==> config.mk <==
export PLATFORM = ihp-sg13g2
export DESIGN_NAME = servo_pwm_multi_flat
export DESIGN_NICKNAME = d
export VERILOG_FILES = /design/src/rtl/servo_pwm_multi_if.sv /design/src/rtl/servo_pwm_multi.sv /design/src/flat_wrapper.sv
export SDC_FILE = /design/constraint.sdc
export NUM_CORES = 1
export LEC_CHECK = 0
export BUFFER_PORTS_ARGS = -buffer_cell sg13g2_buf_2
export CAP_MARGIN = 10
export CELL_PAD_IN_SITES_DETAIL_PLACEMENT = 1
export CELL_PAD_IN_SITES_GLOBAL_PLACEMENT = 2
export CORE_MARGIN = 25
export CORE_UTILIZATION = 40
export CTS_BUF_LIST = sg13g2_buf_4 sg13g2_buf_8
export DETAILED_ROUTE_END_ITERATION = 10
export GPL_ROUTABILITY_DRIVEN = 1
export HOLD_SLACK_MARGIN = 0.08
export PLACE_DENSITY_LB_ADDON = 0.1
export SLEW_MARGIN = 20
export SYNTH_ARGS = -nofsm -noshare
export SYNTH_HDL_FRONTEND = slang
export SYNTH_SLANG_ARGS = --single-unit
==> constraint.sdc <==
create_clock -name clk -period 18.3 [get_ports clk]
set_clock_uncertainty 0.05 [all_clocks]
set_input_delay 1.83 -clock clk [delete_from_list [all_inputs] [get_ports clk]]
set_output_delay 1.83 -clock clk [all_outputs]
set_load 0.05 [all_outputs]
==> src/rtl/servo_pwm_multi_if.sv <==
// Position write port of servo_pwm_multi: valid/ready handshake carrying
// a channel index and a requested servo position.
interface servo_pwm_multi_if #(
  parameter int CH_W  = 2,
  parameter int POS_W = 8
);
  logic             wr_valid;
  logic             wr_ready;
  logic [CH_W-1:0]  wr_ch;
  logic [POS_W-1:0] wr_pos;

  modport master (output wr_valid, output wr_ch, output wr_pos, input wr_ready);
  modport slave  (input wr_valid, input wr_ch, input wr_pos, output wr_ready);
endinterface

==> src/rtl/servo_pwm_multi.sv <==
// Multi-channel servo PWM generator: shared frame counter, per-channel positions,
// widths recomputed each frame and committed at the wrap. Option: SERVO_SLEW_LIMIT_EN.
module servo_pwm_multi #(
  parameter int CHANNELS      = 4,
  parameter int PERIOD_CYCLES = 1_000_000,
  parameter int MIN_PULSE     = 25_000,
  parameter int MAX_PULSE     = 125_000,
  parameter int CNT_W         = 20,
  parameter int POS_W         = 8,
  parameter int POS_MAX       = 100,
  parameter int SLEW_STEP     = 2
) (
  input  logic                clk,
  input  logic                rst_n,
  input  logic [CHANNELS-1:0] en,
  servo_pwm_multi_if.slave    wr,
  output logic [CHANNELS-1:0] pwm_out,
  output logic                frame_start
);
  localparam int CH_W   = (CHANNELS > 1) ? $clog2(CHANNELS) : 1;
  localparam int PROD_W = CNT_W + POS_W;
  localparam logic [CNT_W-1:0] LAST_CNT  = CNT_W'(PERIOD_CYCLES - 1);
  localparam logic [CH_W-1:0]  LAST_IDX  = CH_W'(CHANNELS - 1);
  localparam logic [POS_W-1:0] POS_TOP   = POS_W'(POS_MAX);
  localparam logic [POS_W-1:0] POS_MID   = POS_W'(POS_MAX / 2);
  localparam logic [CNT_W-1:0] PULSE_MID = CNT_W'((MIN_PULSE + MAX_PULSE) / 2);

  if ((PERIOD_CYCLES <= CHANNELS + 1) || ((64'd1 << CNT_W) <= 64'(PERIOD_CYCLES)) ||
      (SLEW_STEP < 1)) begin : g_bad_cfg
    $error("servo_pwm_multi: inconsistent parameters");
  end

  function automatic logic [CNT_W-1:0] pulse_of(input logic [POS_W-1:0] pos);
    logic [PROD_W-1:0] prod;
    prod = PROD_W'(MAX_PULSE - MIN_PULSE) * PROD_W'(pos);
    return CNT_W'(MIN_PULSE) + CNT_W'(prod / PROD_W'(POS_MAX));
  endfunction

  typedef enum logic [0:0] {IDLE = 1'b0, CALC = 1'b1} state_t;

  state_t              state_r, state_s;
  logic [CH_W-1:0]     idx_r, idx_s;
  logic [CNT_W-1:0]    cnt_r;
  logic                frame_start_r;
  logic                wr_ready_r;
  logic                wr_fire_s;
  logic [CHANNELS-1:0] pwm_r;
  logic [CHANNELS-1:0] armed_r;
  logic [POS_W-1:0]    target_r [CHANNELS];
  logic [CNT_W-1:0]    shadow_r [CHANNELS];
  logic [CNT_W-1:0]    active_r [CHANNELS];
  logic [POS_W-1:0]    pos_s;

  assign frame_start = frame_start_r;
  assign pwm_out     = pwm_r;
  assign wr.wr_ready = wr_ready_r;
  assign wr_fire_s   = wr.wr_valid && wr_ready_r;

  // Frame counter and the strobe marking its zero cycle.
  always_ff @(posedge clk or negedge rst_n) begin
    if (!rst_n) begin
      cnt_r         <= '0;
      frame_start_r <= 1'b0;
    end else begin
      cnt_r         <= (cnt_r == LAST_CNT) ? '0 : cnt_r + CNT_W'(1);
      frame_start_r <= (cnt_r == LAST_CNT);
    end
  end

  // Calculation FSM state, channel index and write-port readiness.
  always_ff @(posedge clk or negedge rst_n) begin
    if (!rst_n) begin
      state_r    <= IDLE;
      idx_r      <= '0;
      wr_ready_r <= 1'b0;
    end else begin
      state_r    <= state_s;
      idx_r      <= idx_s;
      wr_ready_r <= (state_s == IDLE);
    end
  end

  // Next-state logic: one channel per CALC cycle, starting at the frame's zero count.
  always_comb begin
    state_s = state_r;
    idx_s   = idx_r;
    case (state_r)
      IDLE: begin
        if (cnt_r == '0) begin
          state_s = CALC;
          idx_s   = '0;
        end else begin
          state_s = IDLE;
        end
      end
      CALC: begin
        if (idx_r == LAST_IDX) begin
          state_s = IDLE;
          idx_s   = '0;
        end else begin
          idx_s = idx_r + CH_W'(1);
        end
      end
      default: begin
        state_s = IDLE;
        idx_s   = '0;
      end
    endcase
  end

  // Target positions: clamped on write, out-of-range channels silently dropped.
  always_ff @(posedge clk or negedge rst_n) begin
    if (!rst_n) begin
      for (int i = 0; i < CHANNELS; i++) target_r[i] <= POS_MID;
    end else if (wr_fire_s && (int'(wr.wr_ch) < CHANNELS)) begin
      target_r[wr.wr_ch] <= (wr.wr_pos > POS_TOP) ? POS_TOP : wr.wr_pos;
    end
  end

`ifdef SERVO_SLEW_LIMIT_EN
  function automatic logic [POS_W-1:0] slew_toward(input logic [POS_W-1:0] cur,
                                                   input logic [POS_W-1:0] tgt);
    logic [POS_W-1:0] step;
    logic [POS_W-1:0] diff;
    step = POS_W'(SLEW_STEP);
    if (tgt > cur) begin
      diff = tgt - cur;
      return cur + ((diff > step) ? step : diff);
    end else begin
      diff = cur - tgt;
      return cur - ((diff > step) ? step : diff);
    end
  endfunction

  logic [POS_W-1:0] cur_r [CHANNELS];

  assign pos_s = slew_toward(cur_r[idx_r], target_r[idx_r]);

  // Rate-limited current position, advanced once per frame during CALC.
  always_ff @(posedge clk or negedge rst_n) begin
    if (!rst_n) begin
      for (int i = 0; i < CHANNELS; i++) cur_r[i] <= POS_MID;
    end else if (state_r == CALC) begin
      cur_r[idx_r] <= pos_s;
    end
  end
`else
  assign pos_s = target_r[idx_r];
`endif

  // Shadow widths fill during CALC; active widths only change at the frame wrap.
  always_ff @(posedge clk or negedge rst_n) begin
    if (!rst_n) begin
      for (int i = 0; i < CHANNELS; i++) begin
        shadow_r[i] <= PULSE_MID;
        active_r[i] <= PULSE_MID;
      end
    end else begin
      if (state_r == CALC) shadow_r[idx_r] <= pulse_of(pos_s);
      if (cnt_r == LAST_CNT) begin
        for (int i = 0; i < CHANNELS; i++) active_r[i] <= shadow_r[i];
      end
    end
  end

  // Outputs; armed keeps a re-enabled channel quiet until the next frame begins.
  always_ff @(posedge clk or negedge rst_n) begin
    if (!rst_n) begin
      pwm_r   <= '0;
      armed_r <= '0;
    end else begin
      for (int i = 0; i < CHANNELS; i++) begin
        pwm_r[i] <= en[i] && armed_r[i] && (cnt_r < active_r[i]);
        if (!en[i]) armed_r[i] <= 1'b0;
        else if (cnt_r == LAST_CNT) armed_r[i] <= 1'b1;
      end
    end
  end
endmodule

==> src/flat_wrapper.sv <==
// flat-port wrapper written by rule: the top's interface ports become plain ports
module servo_pwm_multi_flat 
#(
  parameter int CHANNELS      = 4,
  parameter int PERIOD_CYCLES = 1_000_000,
  parameter int MIN_PULSE     = 25_000,
  parameter int MAX_PULSE     = 125_000,
  parameter int CNT_W         = 20,
  parameter int POS_W         = 8,
  parameter int POS_MAX       = 100,
  parameter int SLEW_STEP     = 2
)
  (clk, rst_n, en, pwm_out, frame_start, wr_wr_valid, wr_wr_ch, wr_wr_pos, wr_wr_ready);
  servo_pwm_multi_if #(.CH_W(2), .POS_W(POS_W)) wr_i ();
  input  logic clk;
  input  logic rst_n;
  input  logic [CHANNELS-1:0] en;
  output logic [CHANNELS-1:0] pwm_out;
  output logic frame_start;
  input wire logic [$bits(wr_i.wr_valid)-1:0] wr_wr_valid;
  input wire logic [$bits(wr_i.wr_ch)-1:0] wr_wr_ch;
  input wire logic [$bits(wr_i.wr_pos)-1:0] wr_wr_pos;
  output wire logic [$bits(wr_i.wr_ready)-1:0] wr_wr_ready;
  assign wr_i.wr_valid = wr_wr_valid;
  assign wr_i.wr_ch = wr_wr_ch;
  assign wr_i.wr_pos = wr_wr_pos;
  assign wr_wr_ready = wr_i.wr_ready;
  servo_pwm_multi #(.CHANNELS(CHANNELS), .PERIOD_CYCLES(PERIOD_CYCLES), .MIN_PULSE(MIN_PULSE), .MAX_PULSE(MAX_PULSE), .CNT_W(CNT_W), .POS_W(POS_W), .POS_MAX(POS_MAX), .SLEW_STEP(SLEW_STEP)) u_core (.clk(clk), .rst_n(rst_n), .en(en), .wr(wr_i), .pwm_out(pwm_out), .frame_start(frame_start));
endmodule
==> results of run 1 <==
[through the flow]
step / util (%) / area, um^2 / setup WS (ps) / hold WS [ps]
2_1_floorplan: - / 26600 / 12550 / 205
3_3_place_gp: 38.6 / 25200 / 9690 / 214
3_5_place_dp: 38.6 / 25200 / 9430 / 215
4_1_cts: 40.4 / 26300 / 9390 / 224
5_1_grt: 40.4 / 26300 / 8550 / 231
6_report: 40.4 / 26300 / 9310 / 220
[routing by layer]
layer   GRT usage [%]  up-vias
Metal4          0.217        8
Metal5              0        -
Metal1              -     6472
Metal3           14.8      210
Metal2           19.5     6284
[how the worst min path moves through the flow]
stage	slack [ps]	start	end
after floorplan	200	u_core.shadow_r[18]$_DFFE_PN0P_	u_core.shadow_r[18]$_DFFE_PN0P_
after global placement	210	u_core.shadow_r[78]$_DFFE_PN0P_	u_core.shadow_r[78]$_DFFE_PN0P_
after detailed placement	210	u_core.shadow_r[38]$_DFFE_PN0P_	u_core.shadow_r[38]$_DFFE_PN0P_
after CTS	220	u_core.shadow_r[38]$_DFFE_PN0P_	u_core.shadow_r[38]$_DFFE_PN0P_
after global routing	230	u_core.shadow_r[18]$_DFFE_PN0P_	u_core.shadow_r[18]$_DFFE_PN0P_
final	220	u_core.shadow_r[18]$_DFFE_PN0P_	u_core.shadow_r[18]$_DFFE_PN0P_
[logic make-up (layout without fill, tap and decap cells)]
| kind of cell | count (synthesis) | in the layout | synth area share, % |
|---|---|---|---|
| xor+xnor | 63 | 63 | 3.44 |
| flops | 189 | 189 | 34.8 |
| mux | 109 | 109 | 8.20 |
| compound gates | 476 | 476 | 18.9 |
| buf+inv | 316 | 289 | 11.5 |
| simple gates | 683 | 683 | 23.1 |
[cells in the mapped netlist (all sizes together)]
cell,n
nor2b,27
inv,75
nor2,150
o21ai,168
or2,18
and4,18
a22oi,51
xor2,18
a21o,60
mux4,10
nand2b,35
nand4,17
nand2,175
and3,22
nand3,57
buf,241
nor4,25
xnor2,45
mux2,99
a221oi,66
nor3,47
nand3b,15
dfrbpq,189
or4,7
a21oi,131
and2,54
or3,16
[flip-flops by register name, indices dropped and copies added, names as in the netlist]
name,flops
u_core.pwm_out,4
u_core.target_r,28
u_core.idx_r,2
u_core.shadow_r,64
u_core.armed_r,4
u_core.frame_start,1
u_core.state_r,1
u_core.cnt_r,20
u_core.wr.wr_ready,1
u_core.active_r,64
[layout make-up]
| cell class | instances | area share, % |
|---|---|---|
| Clock buffer | 49 | 4.39 |
| Clock inverter | 3 | 0.0620 |
| Inverter | 75 | 1.56 |
| Multi-Input combinational cell | 1331 | 54.2 |
| Sequential cell | 189 | 35.2 |
| Timing Repair Buffer | 162 | 4.62 |
==> metrics.md, run 1 <==
| Metric | Value |
|---|---|
| Crit path from | u_core.idx_r[1]$_DFFE_PN0P_ |
| Die X | 308 um |
| Grt total ovfl | 0 |
| CP Data Arrival Time | roughly 9000 ps |
| Worst slew margin | 68.3% |
| CTS Sinks | about 190 |
| Synth top area cells | dfrbpq_1 35%, mux2_1 6.7%, o21ai_1 5.7% |
| Pin count of the biggest net entering global routing | 17 |
| DR iter-0 viols | ~830 |
| Share of layout cells above drive strength 1 | approximately 5.8% |
| Status | finished with violations |
| Fmax | about 110 MHz |
| Synthesized Nets | approximately 1900 |
| DR DRC count | 0 |
| Seq/Total Area, Yosys | a little over a third |
| First-pass GRT wire length | between 90 and 100 mm |
| CTS-repair resized insts | 0 |
| Critical Path Stages | 36 |
| Hpwl dp | slightly below 50 mm |
| Pins over their fanout limit | 1 |
| Routed via count | about 13000 |
| Number of buffers added on ports | 22 |
| Post-route ant nets | 0 |
| Max Slew Vio Count | 0 |
| Worst-Skew Late Latency | between 300 and 400 ps |
| Die span in y | between 300 and 400 um |
| Failing checks | fanout limit |
| Initial Utilization | roughly two fifths |
| Mapped Area | between 20000 and 30000 um^2 |
| Metal3 wire len | around 29 mm |
| CTS tree | done |
| Cells on Worst Hold Path | 1 |
| Reg2reg setup slack | between 9000 and 10000 ps |
| Crit path time final | between 8000 and 9000 ps |
| Post-CTS Setup Inserts | 0 |
| Crit Path Category | reg -> reg |
| Area occupied by multi-input gates | between 10000 and 15000 um^2 |
| Setup crit end kind | register |
| Most common cell after layout, fill and taps aside | dfrbpq_1 |
| ANT cells | 0 |
| Nets | ~1800 |
| CTS max path bufs | 3 |
| Cell taking the most area after synthesis | dfrbpq_1 |
| CTS H-Tree Depth | 5 |
| Initial antenna violation count | 0 |
| Drt via density | around 7.2 |
| CP startpoint kind | register |
| Netlist cell types | 42 |
| CORE AREA | about 65000 um^2 |
| Fillers | around 4600 |
| Worst setup endpoint | u_core.shadow_r[76]$_DFFE_PN1P_ |
| Total number of yosys warnings | 1 |
| Row Count | 67 |
| Max stage delay on crit path | around 400 ps |
| HP Class | reg -> reg |
| Worst Reg-to-Reg Cells | 36 |
| Setup_tns | 0 ps |
| Hold Vio Cnt, Final | 0 |
| Critical Path RT | around 18000 ps |
| Ports | 23 |
| Final Routed Wirelength | 61.6 mm |
| Clock-pin slew on the worst setup and hold paths | ~30 ps |
| Final Instance Count excl. Fillers | 1809 |
| Root buffer cell | buf_8 |
| Tapcell Cnt | 0 |
| Worst path bufs/invs | 7 |
| Yosys top cell area share | 34.8% |
| RR Endpoint | u_core.shadow_r[76]$_DFFE_PN1P_ |
| Crit Reg-Reg Startpoint | u_core.idx_r[1]$_DFFE_PN0P_ |
| Avg Synthesized Cell Area | approximately 14 um^2 |
| Most frequent cells in the layout | 189 x dfrbpq_1, 169 x nand2_1, 168 x o21ai_1, 149 x nor2_1, 140 x buf_1 |
| Vias in the first global route | around 14000 |
| Max-cap violations | 0 |
| GPL Wtd Cong | 0.503 |
| CTS Buf Count | 49 |
| Post-Place Cells | 1757 |
| Area grow syn2layout | -0.969% |
| Sequential cell area | 9260 um^2 |
| Top routing layer used | Metal5 |
| Synth Instances | between 1500 and 2000 |
| Routed len/inst | between 30 and 40 um |
| Tot GR Track Use | under 10% |
| Seq cells post-synth | roughly 190 |
| Period utilisation layout | between 40% and 50% |
| Setup violations, final | 0 |
| Die ar. | about 95000 um^2 |
| WL Metal2 | approximately 31 mm |
| Drt first pass iters | 5 |
| Routed length on Metal4 | approximately 1.4 mm |
| Slew @ Worst Pin | about 800 ps |
| Top cell by count, worst path | buf_1 |
| Slowest CP cell | a221oi_1 |
| RSZ-0062 raised after global routing | no |
| # hold bufs at CTS | 0 |
| Kind of cell adding the most delay to the critical path | compound AO/OA/AOI/OAI gates |
| Max FO, Critical Path | 8 |
Power of run 1 is left out: the tool's default activity adds up to more than one toggle a clock period on the data nets, which glitch-free logic cannot reach.
==> inputs of run 2 (changes only) <==
==> constraint.sdc (replaced) <==
create_clock -name clk -period 8.5 [get_ports clk]
set_clock_uncertainty 0.05 [all_clocks]
set_input_delay 0.85 -clock clk [delete_from_list [all_inputs] [get_ports clk]]
set_output_delay 0.85 -clock clk [all_outputs]
set_load 0.05 [all_outputs]
==> run 2 against run 1 <==
The run still ends with fanout limit unresolved. Count of clock-buffer cells in the layout unchanged. First-iteration DRC count decreased by 8.3%. Wire length barely moved. Fmax grew 16%. Cell count increased by 2.0%. Hold slack gained 1.8 ps. Global-route usage about the same. Critical path depth did not move. Sequential share of layout area decreased by 0.43 points. Die area unchanged. Highest routed layer unchanged.
==> metrics.md, run 2 (synthesized netlist as in run 1, its figures left out) <==
| Metric | Value |
|---|---|
| Status | finished with violations (unchanged) |
| Failing checks | fanout limit (unchanged) |
| Nets | 1862 (was 1825) |
| Final Routed Wirelength | 61.5 mm (was 61.6 mm) |
| Setup_tns | 0 ps (unchanged) |
| DR DRC count | 0 (unchanged) |
| Die span in y | 308 um (unchanged) |
| Slowest CP cell | mux4_1 (was a221oi_1) |
| CTS tree | done (unchanged) |
| HP Class | reg -> reg (unchanged) |
| GPL Wtd Cong | 0.516 (was 0.503) |
| Fillers | 4610 (was 4644) |
| Kind of cell adding the most delay to the critical path | compound AO/OA/AOI/OAI gates (unchanged) |
| CTS H-Tree Depth | 5 (unchanged) |
| Setup crit end kind | register (unchanged) |
| Area grow syn2layout | 0.253% (was -0.969%) |
| Pins over their fanout limit | 1 (unchanged) |
| Initial Utilization | 40.8% (unchanged) |
| Worst path bufs/invs | 7 (unchanged) |
| Setup violations, final | 0 (unchanged) |
| Drt first pass iters | 4 (was 5) |
| Slew @ Worst Pin | 845 ps (was 795 ps) |
| Pin count of the biggest net entering global routing | 17 (unchanged) |
| Largest registers | u_core.active_r x64, u_core.shadow_r x64, u_core.target_r x28 (unchanged) |
| Cells on Worst Hold Path | 1 (unchanged) |
| Max stage delay on crit path | 440 ps (was 410 ps) |
| Fmax | 129 MHz (was 111 MHz) |
| CTS Buf Count | 49 (unchanged) |
| First-pass GRT wire length | 95.6 mm (was 95.4 mm) |
| Max-cap violations | 0 (unchanged) |
| RSZ-0062 raised after global routing | no (unchanged) |
| Worst Reg-to-Reg Cells | 36 (unchanged) |
| Critical Path RT | 8620 ps (was 18430 ps) |
| CTS Sinks | 189 (unchanged) |
| CORE AREA | 65200 um^2 (unchanged) |
| Initial antenna violation count | 0 (unchanged) |
| Number of buffers added on ports | 22 (unchanged) |
| Grt total ovfl | 0 (unchanged) |
| Post-route ant nets | 0 (unchanged) |
| Period utilisation layout | 91.4% (was 49.1%) |
| Crit path time final | 7770 ps (was 8990 ps) |
| Crit Path Category | reg -> reg (unchanged) |
| Tot GR Track Use | 8.50% (was 8.52%) |
| Clock-pin slew on the worst setup and hold paths | 30 ps (about the same) |
| Vias in the first global route | 14000 (was 13800) |
| Max FO, Critical Path | 8 (unchanged) |
| Drt via density | 7.06 (was 7.17) |
| Hold Vio Cnt, Final | 0 (unchanged) |
| DR iter-0 viols | 762 (was 831) |
| Top cell by count, worst path | a221oi_1 (was buf_1) |
| Die ar. | 94800 um^2 (unchanged) |
| ANT cells | 0 (unchanged) |
| Root buffer cell | buf_8 (unchanged) |
| Max Slew Vio Count | 0 (unchanged) |
| Routed via count | 13000 (about the same) |
| Most frequent cells in the layout | 189 x dfrbpq_1, 169 x nand2_1, 168 x o21ai_1, 164 x buf_1, 149 x nor2_1 (was 189 x dfrbpq_1, 169 x nand2_1, 168 x o21ai_1, 149 x nor2_1, 140 x buf_1) |
| Area occupied by multi-input gates | 14300 um^2 (about the same) |
| Worst slew margin | 66.3% (was 68.3%) |
| Routed len/inst | 33.3 um (was 34.0 um) |
| Sequential cell area | 9260 um^2 (unchanged) |
| Ports | 23 (unchanged) |
| Critical Path Stages | 36 (unchanged) |
| Share of layout cells above drive strength 1 | 6.50% (was 5.80%) |
| CP Data Arrival Time | 7890 ps (was 9120 ps) |
| Tapcell Cnt | 0 (unchanged) |
| CTS max path bufs | 3 (unchanged) |
| Row Count | 67 (unchanged) |
| Die X | 308 um (unchanged) |
| CP startpoint kind | register (unchanged) |
| Most common cell after layout, fill and taps aside | dfrbpq_1 (unchanged) |
| Worst-Skew Late Latency | 310 ps (was 320 ps) |
| Hpwl dp | 49.4 mm (about the same) |
run 2: routing by layer:
metal,wire length [um],share of wire [%],track usage (%)
Metal3,30600,50,15.3
Metal5,12,0.019,0
Metal4,1210,2.0,0.0543
Metal2,29700,48,18.9
run 2: area by class of cell:
type	count	area share (%)
Sequential cell	189	34.7
Inverter	75	1.55
Clock buffer	49	4.34
Clock inverter	3	0.0613
Timing Repair Buffer	199	5.73
Multi-Input combinational cell	1331	53.6
run 2: path summary, 6_finish.rpt:
path	startpoint	end	slack (ps)
max	u_core.idx_r[0]$_DFFE_PN0P_	u_core.shadow_r[28]$_DFFE_PN0P_	730
min	u_core.shadow_r[38]$_DFFE_PN0P_	u_core.shadow_r[38]$_DFFE_PN0P_	220
max reg2reg	u_core.idx_r[0]$_DFFE_PN0P_	u_core.shadow_r[28]$_DFFE_PN0P_	730
min reg2reg	u_core.shadow_r[38]$_DFFE_PN0P_	u_core.shadow_r[38]$_DFFE_PN0P_	220
max in group asynchronous	rst_n	u_core.active_r[10]$_DFFE_PN1P_	6610
min in group asynchronous	rst_n	u_core.shadow_r[78]$_DFFE_PN0P_	760
run 2: stage by stage:
stage | hold WS (ps) | utilization [%] | worst slack (ps) | std cells | instance area [um^2]
CTS | 225 | 40.7 | 400 | 1828 | 26500
detailed placement | 217 | 38.9 | 451 | 1776 | 25300
finish | 222 | 40.9 | 733 | 1846 | 26700
global route | 238 | 40.9 | 108 | 1846 | 26700
floorplan | 205 | - | 2750 | 1836 | 26600
global placement | 215 | 38.9 | 644 | 1776 | 25300
run 2: what timing repair did:
item / CTS / global route
gates resized for setup: 0 / 2
endpoints found under the setup margin: 0 / 21
setup buffers: 0 / 18
hold buffers: 0 / 0
run 2: worst register-to-register path: cells and delay by family, from the launching register on:
kind | cells | stage delay (ps)
AO/OA/AOI/OAI | 15 | 3100
AND/OR/NAND/NOR | 10 | 1910
buffers and inverters | 7 | 1120
multiplexers | 3 | 930
XOR/XNOR | 1 | 290
flip-flops | 1 | 260
Power of run 2 is left out for the same reason.
